Note: the PDK is modified. The flow below ran on IHP SG13G2 with a modified .lib file, in which the cells' delays, pin capacitances and power were randomly rescaled. The results are therefore not those of the original IHP SG13G2. The other PDK files (.lef, .gds, wire RC) are unchanged.

File: src/rtl/mips_pkg.sv
// Shared MIPS datapath types and widths.
// Used by the write-back arbiter and its load FIFO.
package mips_pkg;

  localparam int DATA_W = 32;
  localparam int REG_AW = 5;
  localparam int NREG   = 1 << REG_AW;

  localparam logic [REG_AW-1:0] REG_ZERO = 5'd0;

  typedef struct packed {
    logic              live;
    logic [REG_AW-1:0] rd;
    logic [DATA_W-1:0] data;
  } wb_entry_t;

  function automatic logic [NREG-1:0] rd_onehot(
    input logic [REG_AW-1:0] rd
  );
    rd_onehot = NREG'(1) << rd;
  endfunction

endpackage

File: src/rtl/wb_arbiter_if.sv
// Write-back bus: ALU result, load handshake, regfile write, pending mask.
// master = producers/observers, slave = the arbiter.
interface wb_arbiter_if
  import mips_pkg::*;
();

  logic              alu_valid;
  logic [REG_AW-1:0] alu_rd;
  logic [DATA_W-1:0] alu_data;

  logic              ld_valid;
  logic              ld_ready;
  logic [REG_AW-1:0] ld_rd;
  logic [DATA_W-1:0] ld_data;

  logic              reg_write;
  logic [REG_AW-1:0] w_reg0;
  logic [DATA_W-1:0] w_data;

  logic [NREG-1:0]   pending;

  modport master (
    output alu_valid, alu_rd, alu_data,
    output ld_valid, ld_rd, ld_data,
    input  ld_ready,
    input  reg_write, w_reg0, w_data,
    input  pending
  );

  modport slave (
    input  alu_valid, alu_rd, alu_data,
    input  ld_valid, ld_rd, ld_data,
    output ld_ready,
    output reg_write, w_reg0, w_data,
    output pending
  );

endinterface

File: src/rtl/wb_fifo.sv
// Circular buffer of load results with kill-by-rd and live mask.
// Ports: push/pop, kill+kill_rd, head entry, count, live_mask.
module wb_fifo
  import mips_pkg::*;
#(
  parameter  int DEPTH = 4,
  localparam int PW    = $clog2(DEPTH),
  localparam int CW    = $clog2(DEPTH + 1)
) (
  input  logic              clk,
  input  logic              reset,
  input  logic              push,
  input  logic [REG_AW-1:0] push_rd,
  input  logic [DATA_W-1:0] push_data,
  input  logic              pop,
  input  logic              kill,
  input  logic [REG_AW-1:0] kill_rd,
  output wb_entry_t         head,
  output logic [CW-1:0]     count,
  output logic [NREG-1:0]   live_mask
);

  wb_entry_t     mem [DEPTH];
  logic [PW-1:0] wr_ptr;
  logic [PW-1:0] rd_ptr;

  always_ff @(posedge clk) begin
    if (reset) begin
      wr_ptr <= '0;
      rd_ptr <= '0;
      count  <= '0;
      for (int i = 0; i < DEPTH; i++)
        mem[i] <= '0;
    end else begin
      for (int i = 0; i < DEPTH; i++)
        if (kill && mem[i].live &&
            mem[i].rd == kill_rd)
          mem[i].live <= 1'b0;
      // Popped slots go dead so the
      // live mask only sees queued entries.
      if (pop) begin
        mem[rd_ptr].live <= 1'b0;
        rd_ptr <= rd_ptr + PW'(1);
      end
      if (push) begin
        mem[wr_ptr] <= '{
          live: 1'b1,
          rd:   push_rd,
          data: push_data
        };
        wr_ptr <= wr_ptr + PW'(1);
      end
      count <= count + CW'(push)
                     - CW'(pop);
    end
  end

  assign head = mem[rd_ptr];

  always_comb begin
    live_mask = '0;
    for (int i = 0; i < DEPTH; i++)
      if (mem[i].live)
        live_mask |= rd_onehot(mem[i].rd);
    live_mask[0] = 1'b0;
  end

  a_no_overflow: assert property (
    @(posedge clk) disable iff (reset)
    !(push && count == CW'(DEPTH))
  );

  a_no_underflow: assert property (
    @(posedge clk) disable iff (reset)
    !(pop && count == '0)
  );

endmodule

File: src/rtl/wb_arbiter.sv
// Merges ALU and load results onto the single regfile write port.
// Ports: clk, reset, wb (slave) carrying ALU, load, write and pending.
module wb_arbiter
  import mips_pkg::*;
#(
  parameter int DEPTH = 4
) (
  input  logic         clk,
  input  logic         reset,
  wb_arbiter_if.slave  wb
);

  localparam int CW = $clog2(DEPTH + 1);

  wb_entry_t         head;
  logic [CW-1:0]     count;
  logic [NREG-1:0]   live_mask;

  logic              alu_wr;
  logic              ld_acc;
  logic              push;
  logic              pop;
  logic              head_wr;
  logic              nonempty;

  logic              reg_write_q;
  logic [REG_AW-1:0] w_reg0_q;
  logic [DATA_W-1:0] w_data_q;

  assign wb.ld_ready =
    (count < CW'(DEPTH)) && !reset;

  assign alu_wr =
    wb.alu_valid && wb.alu_rd != REG_ZERO;

  assign ld_acc = wb.ld_valid && wb.ld_ready;

  // A same-cycle ALU write to the same rd
  // is younger, so the load is dropped.
  assign push = ld_acc &&
    wb.ld_rd != REG_ZERO &&
    !(wb.alu_valid && wb.alu_rd == wb.ld_rd);

  assign nonempty = count != '0;

  // A dead head is always drained; a live
  // head waits while the ALU owns the port.
  assign pop = nonempty &&
    (!head.live || !alu_wr);

  assign head_wr = nonempty &&
    head.live && !alu_wr;

  wb_fifo #(
    .DEPTH (DEPTH)
  ) u_fifo (
    .clk       (clk),
    .reset     (reset),
    .push      (push),
    .push_rd   (wb.ld_rd),
    .push_data (wb.ld_data),
    .pop       (pop),
    .kill      (alu_wr),
    .kill_rd   (wb.alu_rd),
    .head      (head),
    .count     (count),
    .live_mask (live_mask)
  );

  always_ff @(posedge clk) begin
    if (reset) begin
      reg_write_q <= 1'b0;
      w_reg0_q    <= '0;
      w_data_q    <= '0;
    end else begin
      unique case (1'b1)
        alu_wr: begin
          reg_write_q <= 1'b1;
          w_reg0_q    <= wb.alu_rd;
          w_data_q    <= wb.alu_data;
        end
        head_wr: begin
          reg_write_q <= 1'b1;
          w_reg0_q    <= head.rd;
          w_data_q    <= head.data;
        end
        default: begin
          reg_write_q <= 1'b0;
          w_reg0_q    <= '0;
          w_data_q    <= '0;
        end
      endcase
    end
  end

  assign wb.reg_write = reg_write_q;
  assign wb.w_reg0    = w_reg0_q;
  assign wb.w_data    = w_data_q;
  assign wb.pending   = live_mask;

endmodule
File: src/flat_wrapper.sv
// flat-port wrapper written by rule: the top's interface ports become plain ports
module wb_arbiter_flat import mips_pkg::*;
#(
  parameter int DEPTH = 4
)
  (clk, reset, wb_alu_valid, wb_alu_rd, wb_alu_data, wb_ld_valid, wb_ld_rd, wb_ld_data, wb_ld_ready, wb_reg_write, wb_w_reg0, wb_w_data, wb_pending);
  wb_arbiter_if wb_i ();
  input  logic clk;
  input  logic reset;
  input wire logic [$bits(wb_i.alu_valid)-1:0] wb_alu_valid;
  input wire logic [$bits(wb_i.alu_rd)-1:0] wb_alu_rd;
  input wire logic [$bits(wb_i.alu_data)-1:0] wb_alu_data;
  input wire logic [$bits(wb_i.ld_valid)-1:0] wb_ld_valid;
  input wire logic [$bits(wb_i.ld_rd)-1:0] wb_ld_rd;
  input wire logic [$bits(wb_i.ld_data)-1:0] wb_ld_data;
  output wire logic [$bits(wb_i.ld_ready)-1:0] wb_ld_ready;
  output wire logic [$bits(wb_i.reg_write)-1:0] wb_reg_write;
  output wire logic [$bits(wb_i.w_reg0)-1:0] wb_w_reg0;
  output wire logic [$bits(wb_i.w_data)-1:0] wb_w_data;
  output wire logic [$bits(wb_i.pending)-1:0] wb_pending;
  assign wb_i.alu_valid = wb_alu_valid;
  assign wb_i.alu_rd = wb_alu_rd;
  assign wb_i.alu_data = wb_alu_data;
  assign wb_i.ld_valid = wb_ld_valid;
  assign wb_i.ld_rd = wb_ld_rd;
  assign wb_i.ld_data = wb_ld_data;
  assign wb_ld_ready = wb_i.ld_ready;
  assign wb_reg_write = wb_i.reg_write;
  assign wb_w_reg0 = wb_i.w_reg0;
  assign wb_w_data = wb_i.w_data;
  assign wb_pending = wb_i.pending;
  wb_arbiter #(.DEPTH(DEPTH)) u_core (.clk(clk), .reset(reset), .wb(wb_i));
endmodule
File: config.mk
export PLATFORM = ihp-sg13g2
export DESIGN_NAME = wb_arbiter_flat
export DESIGN_NICKNAME = d
export VERILOG_FILES = /design/src/rtl/mips_pkg.sv /design/src/rtl/wb_arbiter_if.sv /design/src/rtl/wb_fifo.sv /design/src/rtl/wb_arbiter.sv /design/src/flat_wrapper.sv
export SDC_FILE = /design/constraint.sdc
export NUM_CORES = 1
export LEC_CHECK = 0
export BUFFER_PORTS_ARGS = -buffer_cell sg13g2_buf_2
export CAP_MARGIN = 20
export CELL_PAD_IN_SITES_DETAIL_PLACEMENT = 0
export CELL_PAD_IN_SITES_GLOBAL_PLACEMENT = 2
export CORE_MARGIN = 25
export CORE_UTILIZATION = 41
export DETAILED_ROUTE_END_ITERATION = 8
export HOLD_SLACK_MARGIN = 0.1
export LIB_FILES = /design/modified/sg13g2_stdcell_typ_1p20V_25C.lib
export PLACE_DENSITY_LB_ADDON = 0.1
export REMOVE_ABC_BUFFERS = 1
export SYNTH_ARGS = -nofsm -noshare
export SYNTH_HDL_FRONTEND = slang
export SYNTH_SLANG_ARGS = --single-unit
File: constraint.sdc
create_clock -name clk -period 2.96 [get_ports clk]
set_clock_uncertainty 0.2 [all_clocks]
set_input_delay 0.592 -clock clk [delete_from_list [all_inputs] [get_ports clk]]
set_output_delay 0.592 -clock clk [all_outputs]
set_load 0.05 [all_outputs]
File: ihp-sg13g2_excerpts/config.mk
# Excerpt of ihp-sg13g2/config.mk
# A value set with ?= is a default, which the design's own settings replace.
export DONT_USE_CELLS += \
sg13g2_lgcp_1 \
sg13g2_sighold \
sg13g2_slgcp_1 \
sg13g2_dfrbp_2
export IO_PLACER_V ?= Metal2
export IO_PLACER_H ?= Metal3
export CORE_MARGIN ?= 17.5
export PLACE_DENSITY ?= 0.65
export MIN_ROUTING_LAYER    ?= Metal2
export MAX_ROUTING_LAYER    ?= Metal5
File: ihp-sg13g2_excerpts/tech.lef
# Excerpt of ihp-sg13g2/lef/sg13g2_tech.lef
LAYER Metal2
  TYPE ROUTING ;
  DIRECTION VERTICAL ;
  PITCH 0.48 ;
  WIDTH 0.20 ;
END Metal2
LAYER Metal3
  TYPE ROUTING ;
  DIRECTION HORIZONTAL ;
  PITCH 0.42 ;
  WIDTH 0.20 ;
END Metal3
LAYER Metal4
  TYPE ROUTING ;
  DIRECTION VERTICAL ;
  PITCH 0.48 ;
  WIDTH 0.20 ;
END Metal4
LAYER Metal5
  TYPE ROUTING ;
  DIRECTION HORIZONTAL ;
  PITCH 0.42 ;
  WIDTH 0.20 ;
END Metal5
# Excerpt of ihp-sg13g2/lef/sg13g2_stdcell.lef
SITE CoreSite
  CLASS CORE ;
  SIZE 0.48 BY 3.78 ;
END CoreSite
File: ihp-sg13g2_excerpts/setRC.tcl
# Excerpt of ihp-sg13g2/setRC.tcl
# Resistance in kohm and capacitance in pF, per um of wire. Final timing uses extracted values instead.
set_layer_rc -layer Metal2 -resistance 2.53519E-03 -capacitance 1.69121E-04
set_layer_rc -layer Metal3 -resistance 1.54329E-03 -capacitance 1.82832E-04
set_layer_rc -layer Metal4 -resistance 6.31424E-04 -capacitance 1.66454E-04
set_layer_rc -layer Metal5 -resistance 6.84051E-04 -capacitance 8.57431E-05
set_wire_rc -signal -resistance 2.07259E-03 -capacitance 1.73072E-04
set_wire_rc -clock -resistance 2.48603E-03 -capacitance 1.44812E-04
File: ihp-sg13g2_excerpts/modified/cells.lib
/* modified .lib (not the original values) */
/* Excerpt of the modified library that the flow read. It holds, for a selection of cell families,
   the type with the most total area after synthesis (run 1). Some cells of the worst setup path
   after synthesis (run 1) are included. Some of that path's arcs have their delay table, with only
   the index points near the path's slews and loads. Of an arc's conditions, only those that set its
   delay on the path are kept. The other tables are samples, cut to their first index points. Other
   cells, attributes and tables are omitted. */
/* /design/modified/sg13g2_stdcell_typ_1p20V_25C.lib (modified) */
library (sg13g2_stdcell_typ_1p20V_25C) {
  delay_model : table_lookup;
  capacitive_load_unit (1,pf);
  leakage_power_unit : "1pW";
  time_unit : "1ns";
  voltage_unit : "1V";
  nom_voltage : 1.2;
  power_lut_template (POWER_7x7ds1) {
    variable_1 : input_transition_time;
    variable_2 : total_output_net_capacitance;
  }
  lu_table_template (TIMING_DELAY_7x7ds1) {
    variable_1 : input_net_transition;
    variable_2 : total_output_net_capacitance;
  }
  power_lut_template (passive_POWER_7x1ds1) {
    variable_1 : input_transition_time;
  }
  cell (sg13g2_a221oi_1) {
    area : 14.5152;
    pin (Y) {
      direction : "output";
      function : "!((A1*A2)+(B1*B2)+C1)";
      max_capacitance : 0.3;
      timing () {
        related_pin : "C1";
        timing_sense : negative_unate;
        timing_type : combinational;
        when : "(!A1 * !A2 * B1 * !B2)";
        cell_rise (TIMING_DELAY_7x7ds1) {
          index_1 ("0.0186, 0.0966");
          index_2 ("0.001, 0.0234");
          values ( \
            "0.106462, 0.398799", \
            "0.156158, 0.455315" \
          );
        }
      }
    }
    pin (A1) {
      direction : "input";
      capacitance : 0.00255123;
    }
    pin (A2) {
      direction : "input";
      capacitance : 0.00258212;
    }
    pin (B1) {
      direction : "input";
      capacitance : 0.0025151;
    }
    pin (B2) {
      direction : "input";
      capacitance : 0.00259771;
    }
    pin (C1) {
      direction : "input";
      capacitance : 0.00245607;
    }
  }
  cell (sg13g2_a22oi_1) {
    area : 10.8486;
    cell_leakage_power : 204.132;
    pin (Y) {
      direction : "output";
      function : "!((A1*A2)+(B1*B2))";
      max_capacitance : 0.3;
    }
    pin (A1) {
      direction : "input";
      capacitance : 0.0026691;
    }
    pin (A2) {
      direction : "input";
      capacitance : 0.00266229;
    }
    pin (B1) {
      direction : "input";
      capacitance : 0.00261257;
    }
    pin (B2) {
      direction : "input";
      capacitance : 0.00259324;
    }
  }
  cell (sg13g2_and2_1) {
    area : 9.072;
    cell_leakage_power : 203.663;
    pin (X) {
      direction : "output";
      function : "(A*B)";
      max_capacitance : 0.3;
      timing () {
        related_pin : "A";
        timing_sense : positive_unate;
        timing_type : combinational;
        cell_rise (TIMING_DELAY_7x7ds1) {
          index_1 ("0.0186, 0.0966, 0.174");
          index_2 ("0.001, 0.0234");
          values ( \
            "0.0914905, 0.186413", \
            "0.135912, 0.232178", \
            "0.165063, 0.262469" \
          );
        }
      }
    }
    pin (A) {
      direction : "input";
      capacitance : 0.00226288;
    }
    pin (B) {
      direction : "input";
      capacitance : 0.00225715;
    }
  }
  cell (sg13g2_buf_1) {
    area : 7.2576;
    cell_leakage_power : 232.769;
    pin (X) {
      direction : "output";
      function : "A";
      max_capacitance : 0.3;
    }
    pin (A) {
      direction : "input";
      capacitance : 0.00181071;
    }
  }
  cell (sg13g2_buf_4) {
    area : 14.5152;
    pin (X) {
      direction : "output";
      function : "A";
      max_capacitance : 1.2;
      timing () {
        related_pin : "A";
        timing_sense : positive_unate;
        timing_type : combinational;
        cell_fall (TIMING_DELAY_7x7ds1) {
          index_1 ("0.0186, 0.0966, 0.174");
          index_2 ("0.001, 0.0936");
          values ( \
            "0.063069, 0.127912", \
            "0.100844, 0.166706", \
            "0.12577, 0.193739" \
          );
        }
      }
    }
    pin (A) {
      direction : "input";
      capacitance : 0.00296172;
    }
  }
  cell (sg13g2_dfrbpq_1) {
    area : 48.9888;
    cell_leakage_power : 964.875;
    pin (Q) {
      direction : "output";
      function : "IQ";
      max_capacitance : 0.3;
      timing () {
        related_pin : "CLK";
        timing_sense : non_unate;
        timing_type : rising_edge;
        cell_rise (TIMING_DELAY_7x7ds1) {
          index_1 ("0.0186, 0.0966");
          index_2 ("0.001, 0.0234");
          values ( \
            "0.248536, 0.352274", \
            "0.308274, 0.412926" \
          );
        }
      }
    }
    pin (CLK) {
      direction : "input";
      capacitance : 0.00265889;
      internal_power () {
        rise_power (passive_POWER_7x1ds1) {
          index_1 ("0.0186, 0.0966, 0.174");
          values ( \
            "0.00762229, 0.00735574, 0.00737396" \
          );
        }
      }
    }
    pin (D) {
      direction : "input";
      capacitance : 0.00136284;
    }
    pin (RESET_B) {
      direction : "input";
      capacitance : 0.00488319;
    }
    ff (IQ,IQN) {
      clear : "RESET_B'";
      clocked_on : "CLK";
      next_state : "D";
    }
  }
  cell (sg13g2_inv_1) {
    area : 5.4432;
    cell_leakage_power : 135.457;
    pin (Y) {
      direction : "output";
      function : "!(A)";
      max_capacitance : 0.3;
      timing () {
        related_pin : "A";
        timing_sense : negative_unate;
        timing_type : combinational;
        cell_rise (TIMING_DELAY_7x7ds1) {
          index_1 ("0.0186, 0.0966");
          index_2 ("0.001, 0.0234");
          values ( \
            "0.0232381, 0.0959335", \
            "0.0450117, 0.143938" \
          );
        }
      }
    }
    pin (A) {
      direction : "input";
      capacitance : 0.00275275;
    }
  }
  cell (sg13g2_mux2_1) {
    area : 18.144;
    cell_leakage_power : 588.75;
    pin (X) {
      direction : "output";
      function : "(!S*A0)+(S*A1)";
      max_capacitance : 0.3;
      timing () {
        related_pin : "S";
        timing_sense : negative_unate;
        timing_type : combinational;
        when : "(A0 * !A1)";
        cell_rise (TIMING_DELAY_7x7ds1) {
          index_1 ("0.0186, 0.0966");
          index_2 ("0.001, 0.0234, 0.039");
          values ( \
            "0.149075, 0.238397, 0.294748", \
            "0.192033, 0.28149, 0.337859" \
          );
        }
      }
      internal_power () {
        related_pin : "S";
        rise_power (POWER_7x7ds1) {
          index_1 ("0.0186, 0.0966");
          index_2 ("0.001, 0.0234");
          values ( \
            "0.00544606, 0.00567442", \
            "0.00539126, 0.00560804" \
          );
        }
      }
    }
    pin (A0) {
      direction : "input";
      capacitance : 0.00250249;
    }
    pin (A1) {
      direction : "input";
      capacitance : 0.00259615;
    }
    pin (S) {
      direction : "input";
      capacitance : 0.00454528;
    }
  }
  cell (sg13g2_nand2_1) {
    area : 7.2576;
    cell_leakage_power : 93.4324;
    pin (Y) {
      direction : "output";
      function : "!(A*B)";
      max_capacitance : 0.3;
    }
    pin (A) {
      direction : "input";
      capacitance : 0.00271277;
    }
    pin (B) {
      direction : "input";
      capacitance : 0.00279943;
    }
  }
  cell (sg13g2_nand2_2) {
    area : 10.8864;
    pin (Y) {
      direction : "output";
      function : "!(A*B)";
      max_capacitance : 0.6;
      timing () {
        related_pin : "B";
        timing_sense : negative_unate;
        timing_type : combinational;
        cell_fall (TIMING_DELAY_7x7ds1) {
          index_1 ("0.0966, 0.174");
          index_2 ("0.001, 0.0468, 0.078");
          values ( \
            "0.0671059, 0.199079, 0.277712", \
            "0.0827498, 0.235993, 0.318189" \
          );
        }
      }
    }
    pin (A) {
      direction : "input";
      capacitance : 0.00525612;
    }
    pin (B) {
      direction : "input";
      capacitance : 0.00537034;
    }
  }
  cell (sg13g2_nor2_2) {
    area : 10.8864;
    pin (Y) {
      direction : "output";
      function : "!(A+B)";
      max_capacitance : 0.3;
      timing () {
        related_pin : "B";
        timing_sense : negative_unate;
        timing_type : combinational;
        cell_rise (TIMING_DELAY_7x7ds1) {
          index_1 ("0.0186, 0.0966");
          index_2 ("0.0234, 0.039, 0.0648");
          values ( \
            "0.16288, 0.237759, 0.360408", \
            "0.218517, 0.295077, 0.418585" \
          );
        }
      }
    }
    pin (A) {
      direction : "input";
      capacitance : 0.00516495;
    }
    pin (B) {
      direction : "input";
      capacitance : 0.00498784;
    }
  }
  cell (sg13g2_nor2b_1) {
    area : 9.072;
    cell_leakage_power : 181.059;
    pin (Y) {
      direction : "output";
      function : "!(A+!B_N)";
      max_capacitance : 0.3;
      internal_power () {
        related_pin : "B_N";
        rise_power (POWER_7x7ds1) {
          index_1 ("0.0186, 0.0966, 0.174");
          index_2 ("0.001, 0.0234, 0.039");
          values ( \
            "0.00323072, 0.00335457, 0.00334572", \
            "0.00315695, 0.00331547, 0.00338484", \
            "0.00313226, 0.00327786, 0.00328291" \
          );
        }
      }
    }
    pin (A) {
      direction : "input";
      capacitance : 0.0026019;
    }
    pin (B_N) {
      direction : "input";
      capacitance : 0.00201668;
    }
  }
  cell (sg13g2_o21ai_1) {
    area : 9.072;
    cell_leakage_power : 245.682;
    pin (Y) {
      direction : "output";
      function : "!((A1+A2)*B1)";
      max_capacitance : 0.3;
      timing () {
        related_pin : "A1";
        timing_sense : negative_unate;
        timing_type : combinational;
        cell_rise (TIMING_DELAY_7x7ds1) {
          index_1 ("0.0186, 0.0966");
          index_2 ("0.001, 0.0234");
          values ( \
            "0.0641678, 0.214682", \
            "0.0915344, 0.245791" \
          );
        }
      }
    }
    pin (A1) {
      direction : "input";
      capacitance : 0.00310183;
    }
    pin (A2) {
      direction : "input";
      capacitance : 0.00307335;
    }
    pin (B1) {
      direction : "input";
      capacitance : 0.00295286;
    }
  }
  cell (sg13g2_or4_1) {
    area : 14.5152;
    cell_leakage_power : 196.092;
    pin (X) {
      direction : "output";
      function : "(A+B+C+D)";
      max_capacitance : 0.3;
      timing () {
        related_pin : "A";
        timing_sense : positive_unate;
        timing_type : combinational;
        cell_rise (TIMING_DELAY_7x7ds1) {
          index_1 ("0.0186, 0.0966, 0.174");
          index_2 ("0.001, 0.0234, 0.039");
          values ( \
            "0.0655235, 0.133075, 0.175935", \
            "0.107311, 0.174714, 0.217588", \
            "0.136187, 0.204788, 0.247506" \
          );
        }
      }
    }
    pin (A) {
      direction : "input";
      capacitance : 0.00261373;
    }
    pin (B) {
      direction : "input";
      capacitance : 0.00252212;
    }
    pin (C) {
      direction : "input";
      capacitance : 0.00248903;
    }
    pin (D) {
      direction : "input";
      capacitance : 0.00240611;
    }
  }
  cell (sg13g2_tiehi) {
    area : 7.2576;
    cell_leakage_power : 99.8737;
    pin (L_HI) {
      direction : "output";
      function : "1";
    }
  }
  cell (sg13g2_xor2_1) {
    area : 14.5152;
    cell_leakage_power : 319.733;
    pin (X) {
      direction : "output";
      function : "(A^B)";
      max_capacitance : 0.3;
      timing () {
        related_pin : "A";
        timing_sense : non_unate;
        timing_type : combinational;
        cell_rise (TIMING_DELAY_7x7ds1) {
          index_1 ("0.0186, 0.0966, 0.174");
          index_2 ("0.001, 0.0234");
          values ( \
            "0.0575517, 0.186854", \
            "0.0855928, 0.219292", \
            "0.102753, 0.246597" \
          );
        }
      }
    }
    pin (A) {
      direction : "input";
      capacitance : 0.00453876;
    }
    pin (B) {
      direction : "input";
      capacitance : 0.00405713;
    }
  }
}
(results with the modified .lib)
## Cells and area after synthesis (run 1), for the excerpt's cell types

Cells by type:

| cell type | count | total area (sq um) |
|---|---|---|
| dfrbpq_1 | 199 | 9,748.8 |
| mux2_1 | 147 | 2,667.2 |
| nor2b_1 | 156 | 1,415.2 |
| a22oi_1 | 99 | 1,074.0 |
| buf_1 | 83 | 602.4 |
| nand2_1 | 42 | 304.8 |
| xor2_1 | 17 | 246.8 |
| buf_4 | 12 | 174.2 |
| and2_1 | 16 | 145.2 |
| inv_1 | 16 | 87.1 |
| o21ai_1 | 5 | 45.4 |
| a221oi_1 | 1 | 14.5 |
| or4_1 | 1 | 14.5 |
| nand2_2 | 1 | 10.9 |
| nor2_2 | 1 | 10.9 |
| tiehi | 1 | 7.3 |
| other types (21) | 192 | 3,184.3 |
| total | 989 | 19,753.3 |

## Cell delays on the worst setup path before layout (run 1)

Ideal clock, no wire load.

| launch | value |
|---|---|
| path type | input port to flip-flop |
| input arrival | 0.5920 ns |

Arc by arc:

| cell type | pins | transitions | slew at the input (ns) | fanout | load (pF) | cell delay (ns) |
|---|---|---|---|---|---|---|
| buf_4 | A to X | fall to fall | 0.0000 | 10 | 0.0219 | 0.0686 |
| nor2_2 | B to Y | fall to rise | 0.0313 | 2 | 0.0529 | 0.3133 |
| nand2_1 | B to Y | rise to fall | 0.3820 | 1 | 0.0024 | 0.1248 |
| a221oi_1 | C1 to Y | fall to rise | 0.0819 | 1 | 0.0031 | 0.1745 |
| buf_4 | A to X | rise to rise | 0.1903 | 9 | 0.0258 | 0.1697 |
| nor2b_2 | B_N to Y | rise to rise | 0.0503 | 2 | 0.0110 | 0.2025 |
| nand2_2 | B to Y | rise to fall | 0.1209 | 2 | 0.0096 | 0.0980 |
| buf_8 | A to X | fall to fall | 0.0599 | 10 | 0.0628 | 0.1057 |
| buf_16 | A to X | fall to fall | 0.0403 | 10 | 0.0450 | 0.0821 |
| mux2_1 | S to X | fall to rise | 0.0253 | 1 | 0.0014 | 0.1542 |

| end of the path | value |
|---|---|
| data arrival time | 2.0854 ns |
| required time | 2.5673 ns |
| path slack | 0.4818 ns |

(results with the modified .lib)
==> impl_metrics.json, run 1 <==
{
  "yosysSeqAreaShare_pct": 49.35,
  "io_buffer_count": 147,
  "grt_pass1_wl_um": 65550,
  "tns_ns": 0,
  "die_h_um": 269.5,
  "synthToLayoutAreaGrowth_pct": 19.93,
  "grt_pass1_vias": 8928,
  "finalCritPeriodShare_pct": 93.23,
  "wirelength_um": 43630,
  "dpl_cell_area_mm2": 0.02212,
  "hold_class": "in2reg",
  "min_from": "wb_ld_data[23]",
  "p_int_w": 0.004148,
  "netlist_area_mm2": 0.01976,
  "r2r_end": "u_core.wb.w_data[12]",
  "num_vias": 8003,
  "maxSlewViolCount": 0,
  "start_util_pct": 41.89,
  "required_ns": 2.17,
  "avgViaCountPerCell": 5.774,
  "regToRegSetupSlack_ns": 0.42,
  "reg2reg_depth": 6,
  "final_net_count": 1459,
  "path_class": "reg2out",
  "worstPathArrival_ns": 1.97,
  "final_cell_mix": "dfrbpq_1, tiehi, buf_2",
  "yosys_warnings": 1,
  "die_w_um": 269.5,
  "rsz0062_at_grt": "false",
  "grt_util_all_layers_pct": 7.888,
  "worstSkewPairLatency_ns": 0.35,
  "diodes": 0,
  "dr_wl_metal4_um": 977,
  "numClockSinks": 199,
  "power_frac_clock_pct": 35.5,
  "worst_slew_pin_slew_ns": 0.4999,
  "cts_setup_buffers": 0,
  "fillers": 2722,
  "synth_area_per_cell_um2": 19.98,
  "grt_max_degree": 17,
  "drv_cap": 0,
  "synthCells": 989,
  "tap_cells": 0,
  "leakage_nw": 2807,
  "critPathLaunchType": "flip-flop",
  "drtIter0Drc": 358,
  "numCtsBuffers": 49,
  "wl_metal2_um": 21780,
  "grt_antenna_before_repair": 0,
  "synthDistinctLibCells": 37,
  "min_to": "u_core.u_fifo.mem[3][23]",
  "place_hpwl_um": 33060,
  "routedWlPerCell_um": 31.48,
  "fmax_mhz": 362.4,
  "io_pins": 149,
  "holdPathStages": 2,
  "core-area_mm2": 0.04716,
  "drtAntennaViolNets": 0,
  "outcome": "complete, but fails checks",
  "ir_worst_vdd_mv": 5.235,
  "p_per_area_mw_per_mm2": 229.7,
  "cts-root-buf": "buf_8",
  "htreeDepth": 5,
  "drv_fanout": 1,
  "cts_tree": "done",
  "final_cell_area_mm2": 0.02369,
  "drive_above_1_share_pct": 16.67,
  "swShare_pct": 23.72,
  "p_comb_share_pct": 15.3,
  "drc": 0,
  "relSlewSlack_pct": 80.06,
  "clk_pin_slew_ns": 0.03,
  "first_pass_iters": 4,
  "fin_crit_ns": 2.760,
  "finalWeightedCongestion": 0.5280,
  "metal3_wirelength_um": 20810,
  "p_switching_w": 0.001290,
  "die_area_mm2": 0.07264,
  "critPathCaptureType": "primary output",
  "cts_max_path_buffers": 3,
  "num_rows": 57,
  "setup_viol": 0,
  "failed_checks": "fanout limit",
  "synth-seq-cells": 199,
  "finalHoldViolations": 0,
  "cp_max_fo": 7,
  "overflow": 0,
  "seq_power_share_pct": 49.2
}
-- cell families after synthesis --
group / share of synthesized area [%]
and+or+nand+nor: 14.56
DFF: 49.35
muxes: 20.83
buffers and inverters: 6.944
AOI/OAI and AO/OA: 6.108
xor gates and xnor gates: 2.131
other: 0.07348
-- critical path, stage by stage, from the launching register on --
cell	delay, ns
dfrbpq_1	0.43
inv_1	0.14
nor3_1	0.47
a22oi_1	0.29
nand2_1	0.12
buf_2	0.17
-- registers in the layout, summed over array words and instances, names as in the netlist, named ones only --
name                  cells
u_core.u_fifo.mem       152
u_core.wb.w_data         32
u_core.wb.w_reg0          5
u_core.u_fifo.count       3
u_core.u_fifo.rd_ptr      2
u_core.u_fifo.wr_ptr      2
u_core.wb.reg_write       1
-- layout make-up --
| cell class | count | area [um2] | area share [%] |
|---|---|---|---|
| sequential | 199 | 9749 | 41.14 |
| clock buffer | 49 | 1504 | 6.348 |
| multi-input combinational | 653 | 8658 | 36.54 |
| inverter | 16 | 87.09 | 0.3676 |
| timing repair buffer | 262 | 2206 | 9.312 |
| tie | 200 | 1452 | 6.126 |
| clock inverter | 7 | 38.10 | 0.1608 |
-- per-layer routing --
layer | global-route usage, % | up-vias | part of all wire [%]
Metal2 | 17.87 | 3646 | 50
Metal1 | - | 4216 | -
Metal4 | 0.3015 | 9 | 2.2
Metal3 | 13.77 | 132 | 48
Metal5 | 0 | - | 0.15
-- repair_timing --
| item | 4_1_cts | 5_1_grt |
|---|---|---|
| resized for setup | 0 | 6 |
| hold buffers | 0 | 0 |
| hold endpoints to repair | 0 | 0 |
| endpoints found under the setup margin | 0 | 9 |
-- per-stage QoR --
step,util (%),hold slack (ns),setup WS (ns),std cells,total power (W)
2_1_floorplan,-,0.2421,-1.463,1068,0.003339
3_3_place_gp,46.90,0.2914,0.1175,1330,0.003538
3_5_place_dp,46.90,0.2988,0.06202,1330,0.003536
4_1_cts,50.17,0.2818,0.08898,1386,0.005487
5_1_grt,50.24,0.2735,0.02423,1386,0.005670
6_report,50.24,0.3137,0.2004,1386,0.005442
-- how the worst max path moves through the flow --
| stage | depth (start not counted) | end | startpoint | slack [ns] |
|---|---|---|---|---|
| 6_report | 5 | wb_pending[12] | u_core.u_fifo.mem[2][34] | 0.20 |
| 5_1_grt | 5 | wb_pending[28] | u_core.u_fifo.mem[2][34] | 0.02 |
| 4_1_cts | 5 | wb_pending[20] | u_core.u_fifo.mem[1][34] | 0.09 |
| 3_5_place_dp | 10 | u_core.u_fifo.mem[1][32] | wb_ld_rd[0] | 0.06 |
| 3_3_place_gp | 9 | u_core.u_fifo.mem[1][16] | wb_ld_rd[0] | 0.12 |
| 2_1_floorplan | 5 | u_core.wb.w_data[0] | flip-flop | -1.46 |
-- power groups by stage --
stage | clock, W | combinational [W] | sequential (W)
2_1_floorplan | 0 | 0.000534 | 0.00281
3_3_place_gp | 0 | 0.000837 | 0.00270
3_5_place_dp | 0 | 0.000835 | 0.00270
4_1_cts | 0.00197 | 0.000839 | 0.00268
5_1_grt | 0.00208 | 0.000904 | 0.00269
6_report | 0.00193 | 0.000832 | 0.00268
-- cell usage after synthesis --
master | count | share of area, %
tielo | 1 | 0.037
nor2_2 | 1 | 0.055
xor2_1 | 17 | 1.2
or4_1 | 1 | 0.073
a21oi_2 | 2 | 0.15
buf_4 | 12 | 0.88
nand3_1 | 8 | 0.37
mux4_1 | 38 | 7.3
nand2_2 | 1 | 0.055
tiehi | 1 | 0.037
buf_2 | 10 | 0.46
nor3_1 | 18 | 0.83
and2_1 | 16 | 0.73
nand4_1 | 7 | 0.39
and3_1 | 7 | 0.45
dfrbpq_1 | 199 | 49
nor2b_2 | 1 | 0.064
buf_1 | 83 | 3.0
buf_16 | 4 | 0.92
a21o_1 | 2 | 0.13
nor2b_1 | 156 | 7.2
nor4_2 | 1 | 0.11
a221oi_1 | 1 | 0.073
a21oi_1 | 2 | 0.092
nand2_1 | 42 | 1.5
nor2_1 | 61 | 2.2
mux2_1 | 147 | 14
inv_1 | 16 | 0.44
nor3_2 | 1 | 0.083
o21ai_1 | 5 | 0.23
xnor2_1 | 12 | 0.88
or2_1 | 1 | 0.046
or3_1 | 1 | 0.064
nor4_1 | 4 | 0.22
nand2b_2 | 1 | 0.073
a22oi_1 | 99 | 5.4
buf_8 | 10 | 1.2
(Power assumes the default switching activity.)
==> run 2, diff against run 1 <==
--- a/config.mk
+++ b/config.mk
@@ -5,12 +5,13 @@
 export SDC_FILE = /design/constraint.sdc
 export NUM_CORES = 1
 export LEC_CHECK = 0
+export ABC_AREA = 1
 export BUFFER_PORTS_ARGS = -buffer_cell sg13g2_buf_2
 export CAP_MARGIN = 20
 export CELL_PAD_IN_SITES_DETAIL_PLACEMENT = 0
 export CELL_PAD_IN_SITES_GLOBAL_PLACEMENT = 2
 export CORE_MARGIN = 25
-export CORE_UTILIZATION = 41
+export CORE_UTILIZATION = 37
 export DETAILED_ROUTE_END_ITERATION = 8
 export HOLD_SLACK_MARGIN = 0.1
 export LIB_FILES = /design/modified/sg13g2_stdcell_typ_1p20V_25C.lib
(results with the modified .lib)
==> impl_metrics.json, run 2 <==
{
  "outcome": "complete, but fails checks",
  "failed_checks": "fanout limit",
  "leakage_nw": 3463,
  "final_util_pct": 44.55,
  "yosys.area.top_type": "dfrbpq_1",
  "die_area_mm2": 0.08234,
  "max_stage_delay_ns": 0.43,
  "rsz0062_at_grt": "false",
  "cts-root-buf": "buf_8",
  "hold_buffers": 0,
  "grt_util_all_layers_pct": 8.522,
  "drc": 0,
  "finalCritPeriodShare_pct": 90.22,
  "tap_cells": 0,
  "ys_dominant_reg_cell": "dfrbpq_1",
  "critPathCaptureType": "primary output",
  "synth_top_area_share_pct": 46.93,
  "critPathLaunchType": "flip-flop",
  "grt_max_degree": 17,
  "cp_slowest_cell": "dfrbpq_1",
  "core-area_mm2": 0.05535,
  "finalHoldViolations": 0,
  "diodes": 0,
  "cp_max_fo": 8,
  "mostFrequentLayoutCell": "nand2_1",
  "relSlewSlack_pct": 85.07,
  "netlist_top_cells_count": "nand2_1, o21ai_1, inv_1",
  "io_pins": 149,
  "path_class": "reg2out",
  "synth_most_common_cell": "nand2_1",
  "num_vias": 10490,
  "die_h_um": 286.9,
  "first_pass_iters": 4,
  "synth_area_per_cell_um2": 13.38,
  "tns_ns": 0,
  "numCtsBuffers": 49,
  "htreeDepth": 5,
  "overflow": 0,
  "largest_reg_flops": 152,
  "final_net_count": 2042,
  "setup_viol": 0,
  "synthToLayoutAreaGrowth_pct": 18.68,
  "cts_setup_buffers": 0,
  "routedWlPerCell_um": 26.91,
  "netlist_area_mm2": 0.02077,
  "hold_class": "reg2reg",
  "die_w_um": 286.9,
  "clk_pin_slew_ns": 0.03,
  "numClockSinks": 199,
  "io_buffer_count": 147,
  "worstSkewPairLatency_ns": 0.35,
  "required_ns": 2.17,
  "fmax_mhz": 374.5,
  "place_hpwl_um": 41390,
  "finalWeightedCongestion": 0.5235,
  "ir_worst_vdd_mv": 4.440,
  "p_per_area_mw_per_mm2": 245.0,
  "yosys_warnings": 1,
  "final_cell_mix": "nand2_1, o21ai_1, inv_1",
  "path_common_cell": "nand2_1",
  "largest-register": "u_core.u_fifo.mem",
  "drv_fanout": 1,
  "yosysSeqAreaShare_pct": 46.93,
  "drtAntennaViolNets": 0,
  "synthCells": 1552,
  "cts_tree": "done",
  "ys_top_cells_by_area": "dfrbpq_1, nand2_1, o21ai_1, inv_1, nand3_1",
  "fin_crit_ns": 2.670,
  "drive_above_1_share_pct": 11.38,
  "grt_antenna_before_repair": 0,
  "num_rows": 62,
  "cts_max_path_buffers": 3,
  "fillers": 3593,
  "avgViaCountPerCell": 5.329,
  "wirelength_um": 52990,
  "crit_chain": "nand2_1 -> inv_1 -> nand2_1 -> inv_1 -> nand2_1 -> nand4_1 -> buf_2",
  "cts_resized": 0,
  "drv_cap": 0,
  "drtIter0Drc": 493,
  "maxSlewViolCount": 0,
  "whs_ns": 0.2262,
  "grt_pass1_vias": 10920,
  "synthDistinctLibCells": 27,
  "synth-seq-cells": 199,
  "worstPathArrival_ns": 1.88,
  "worst_slew_pin_slew_ns": 0.3744,
  "grt_pass1_wl_um": 79160,
  "start_util_pct": 37.53
}
-- run 2: kinds of logic after synthesis --
family | Yosys count | synth area share, %
compound gates | 313 | 13.67
xor+xnor | 25 | 1.747
buf+inv | 412 | 14.60
flops | 199 | 46.93
other cells | 2 | 0.06988
simple gates | 601 | 22.98
-- run 2: area by class of cell --
type | count | area (um2) | share of cell area (%)
Sequential cell | 199 | 9749 | 39.54
Multi-Input combinational cell | 939 | 7976 | 32.35
Timing Repair Buffer | 266 | 2214 | 8.979
Inverter | 309 | 1722 | 6.984
Clock buffer | 49 | 1504 | 6.101
Tie cell | 200 | 1452 | 5.888
Clock inverter | 7 | 38.10 | 0.1545
-- run 2: worst max-delay path: cells and delay by family, from the launching register on --
| family | cells | cell delay, ns |
|---|---|---|
| flip-flops | 1 | 0.43 |
| buffers and inverters | 3 | 0.65 |
| AND/OR/NAND/NOR | 4 | 0.44 |
-- run 2: metrics by stage --
stage                     setup WS (ns)  total power, W  cell area, um2  cells
after detailed placement         0.4581        0.004142           23110   1913
after global placement           0.4415        0.004148           23110   1913
after CTS                        0.2808        0.006093           24650   1969
after global routing            0.09431        0.006412           24650   1969
final                            0.2896        0.006039           24650   1969
after floorplan                 -0.9832        0.003595           20900   1647
-- run 2: per-layer routing --
layer   global-route usage, %  routed length, um
Metal2                  19.93              26830
Metal3                  14.62              25210
Metal4                0.01572                937
Metal5                      0                  8
-- run 2: worst paths after layout --
check / start / endpoint / slack [ns] / cells after the start
setup / recovery: u_core.u_fifo.mem[2][37] / wb_pending[16] / 0.29 / 7
hold / removal: u_core.u_fifo.mem[3][16] / u_core.u_fifo.mem[3][16] / 0.23 / 2
setup reg to reg: flip-flop / u_core.wb.w_data[16] / 0.49 / 10
hold reg to reg: u_core.u_fifo.mem[3][16] / u_core.u_fifo.mem[3][16] / 0.23 / 2
-- run 2: report_power, final --
group | switching, W | internal (W)
combinational | 0.00101 | 0.000332
clock | 0.000800 | 0.00113
sequential | 0.0000812 | 0.00268
==> run 3, diff against run 2 <==
--- a/config.mk
+++ b/config.mk
@@ -19,4 +19,5 @@
 export REMOVE_ABC_BUFFERS = 1
 export SYNTH_ARGS = -nofsm -noshare
 export SYNTH_HDL_FRONTEND = slang
+export SYNTH_HIERARCHICAL = 1
 export SYNTH_SLANG_ARGS = --single-unit
(results with the modified .lib)
==> impl_metrics.json, run 3 <==
{
  "tap_cells": 0,
  "synth-seq-cells": 199,
  "relSlewSlack_pct": 85.72,
  "drv_cap": 0,
  "hold_buffers": 0,
  "rsz0062_at_grt": "false",
  "place_hpwl_um": 42690,
  "critPathCaptureType": "primary output",
  "synthDistinctLibCells": 26,
  "overflow": 0,
  "drtIter0Drc": 560,
  "ir_worst_vdd_mv": 6.580,
  "drc": 0,
  "cpLargestDelayFamily": "buffers and inverters",
  "setup_viol": 0,
  "yosysSeqAreaShare_pct": 47.06,
  "synth_top_area_share_pct": 47.06,
  "synthToLayoutAreaGrowth_pct": 19.59,
  "core-area_mm2": 0.05535,
  "clk_pin_slew_ns": 0.03,
  "grt_pass1_wl_um": 80280,
  "worstSkewPairLatency_ns": 0.36,
  "ys_top_cells_by_area": "dfrbpq_1, o21ai_1, nand3_1, nand2_1, inv_1",
  "hold_class": "reg2reg",
  "critPathLaunchType": "flip-flop",
  "io_pins": 149,
  "drtAntennaViolNets": 0,
  "grt_util_all_layers_pct": 8.610,
  "worst_slew_pin_slew_ns": 0.3582,
  "leakage_nw": 3450,
  "p_total_w": 0.005906,
  "synth_most_common_cell": "o21ai_1",
  "wirelength_um": 53970,
  "cts-root-buf": "buf_8",
  "fin_crit_ns": 2.618,
  "finalCritPeriodShare_pct": 88.46,
  "fmax_mhz": 381.9,
  "htreeDepth": 5,
  "cts_setup_buffers": 0,
  "num_vias": 10770,
  "die_w_um": 286.6,
  "synthCells": 1488,
  "post-place-ws_ns": 0.2180,
  "avgViaCountPerCell": 5.613,
  "cp_slowest_cell": "dfrbpq_1",
  "finalWeightedCongestion": 0.5318,
  "num_rows": 62,
  "largest-register": "u_core/u_fifo/mem",
  "start_util_pct": 37.43,
  "diodes": 0,
  "drv_fanout": 1,
  "final_util_pct": 44.76,
  "cts_resized": 0,
  "ys_dominant_reg_cell": "dfrbpq_1",
  "crit_chain": "inv_1 -> nand3_1 -> inv_1 -> nand3_1 -> nand4_1 -> buf_2",
  "grt_antenna_before_repair": 1,
  "io_buffer_count": 147,
  "path_class": "reg2out",
  "cts_tree": "done",
  "drive_above_1_share_pct": 13.76,
  "final_cell_mix": "o21ai_1, nand2_1, nand3_1",
  "p_per_area_mw_per_mm2": 238.4,
  "maxSlewViolCount": 0,
  "netlist_area_mm2": 0.02072,
  "numCtsBuffers": 49,
  "die_area_mm2": 0.08215,
  "failed_checks": "fanout limit",
  "synth_area_per_cell_um2": 13.92,
  "routedWlPerCell_um": 28.14,
  "fin_ws_ns": 0.3416,
  "grt_max_degree": 17,
  "cp_max_fo": 7,
  "yosys.area.top_type": "dfrbpq_1",
  "required_ns": 2.17,
  "yosys_warnings": 5,
  "final_net_count": 1991,
  "grt_pass1_vias": 11070,
  "cts_max_path_buffers": 3,
  "mostFrequentLayoutCell": "o21ai_1",
  "whs_ns": 0.2284,
  "largest_reg_flops": 152,
  "path_buf_inv": 3,
  "die_h_um": 286.6,
  "max_stage_delay_ns": 0.47,
  "finalHoldViolations": 0,
  "numClockSinks": 199,
  "outcome": "complete, but fails checks",
  "first_pass_iters": 4,
  "worstPathArrival_ns": 1.83,
  "netlist_top_cells_count": "o21ai_1, nand2_1, nand3_1"
}
## run 3: cell count changes after synthesis, moves of 14 or more
cell,before,now
buf_8,20,6
buf_2,20,53
nand2_2,6,35
nand2_1,397,244
nand3_1,107,242
xnor2_1,22,8
inv_2,4,23
inv_1,299,183
buf_1,48,31
## run 3: power by group
| part | total, W | internal (W) | switching, W |
|---|---|---|---|
| Clock | 0.00192 | 0.00113 | 0.000789 |
| Combinational | 0.00127 | 0.000310 | 0.000955 |
| Sequential | 0.00272 | 0.00265 | 0.0000668 |
| Total | 0.00591 | 0.00409 | 0.00181 |
## run 3: metrics by stage
step / TNS [ns] / std cells / cell area (um2)
finish: 0 / 1918 / 24770
global route: 0 / 1918 / 24770
CTS: 0 / 1918 / 24770
detailed placement: 0 / 1862 / 23230
global placement: 0 / 1862 / 23230
floorplan: -177.68 / 1569 / 20830
## run 3: layout make-up
class	count	area, um2
inverters	210	1214
clock inverters	7	38.10
multi-input cells	960	8413
tie cells	200	1452
flip-flops and latches	199	9749
clock buffers	49	1504
repair buffers	293	2404
fillers	3619	30570
## run 3: logic make-up after synthesis
group,count (synthesis),synth area share [%]
flip-flops,199,47.06
XOR/XNOR,15,1.051
AO/OA/AOI/OAI,323,14.25
AND/OR/NAND/NOR,622,25.31
buffers and inverters,326,12.22
other,3,0.1051
## run 3: worst min-delay path, cell delays in order (launching register included)
cell and delay [ns]:
dfrbpq_1 0.27, nand3_1 0.06, o21ai_1 0.04
## run 3: routing by layer
metal	vias up	routed length (um)	global-route usage [%]	share of wire, %
Metal1	5656	-	-	-
Metal2	4904	27840	20.84	52
Metal3	206	24570	14.19	46
Metal4	0	1568	0.04200	2.9
Metal5	-	0	0	0
## run 3: worst paths after layout
path         cells after the start                  endpoint  slack [ns]                startpoint
max reg2reg                     13      u_core/wb.w_data[13]        0.65                 flip-flop
min                              2  u_core/u_fifo/mem[0][19]        0.23  u_core/u_fifo/mem[0][19]
min reg2reg                      2  u_core/u_fifo/mem[0][19]        0.23  u_core/u_fifo/mem[0][19]
max                              6            wb_pending[13]        0.34  u_core/u_fifo/mem[0][33]
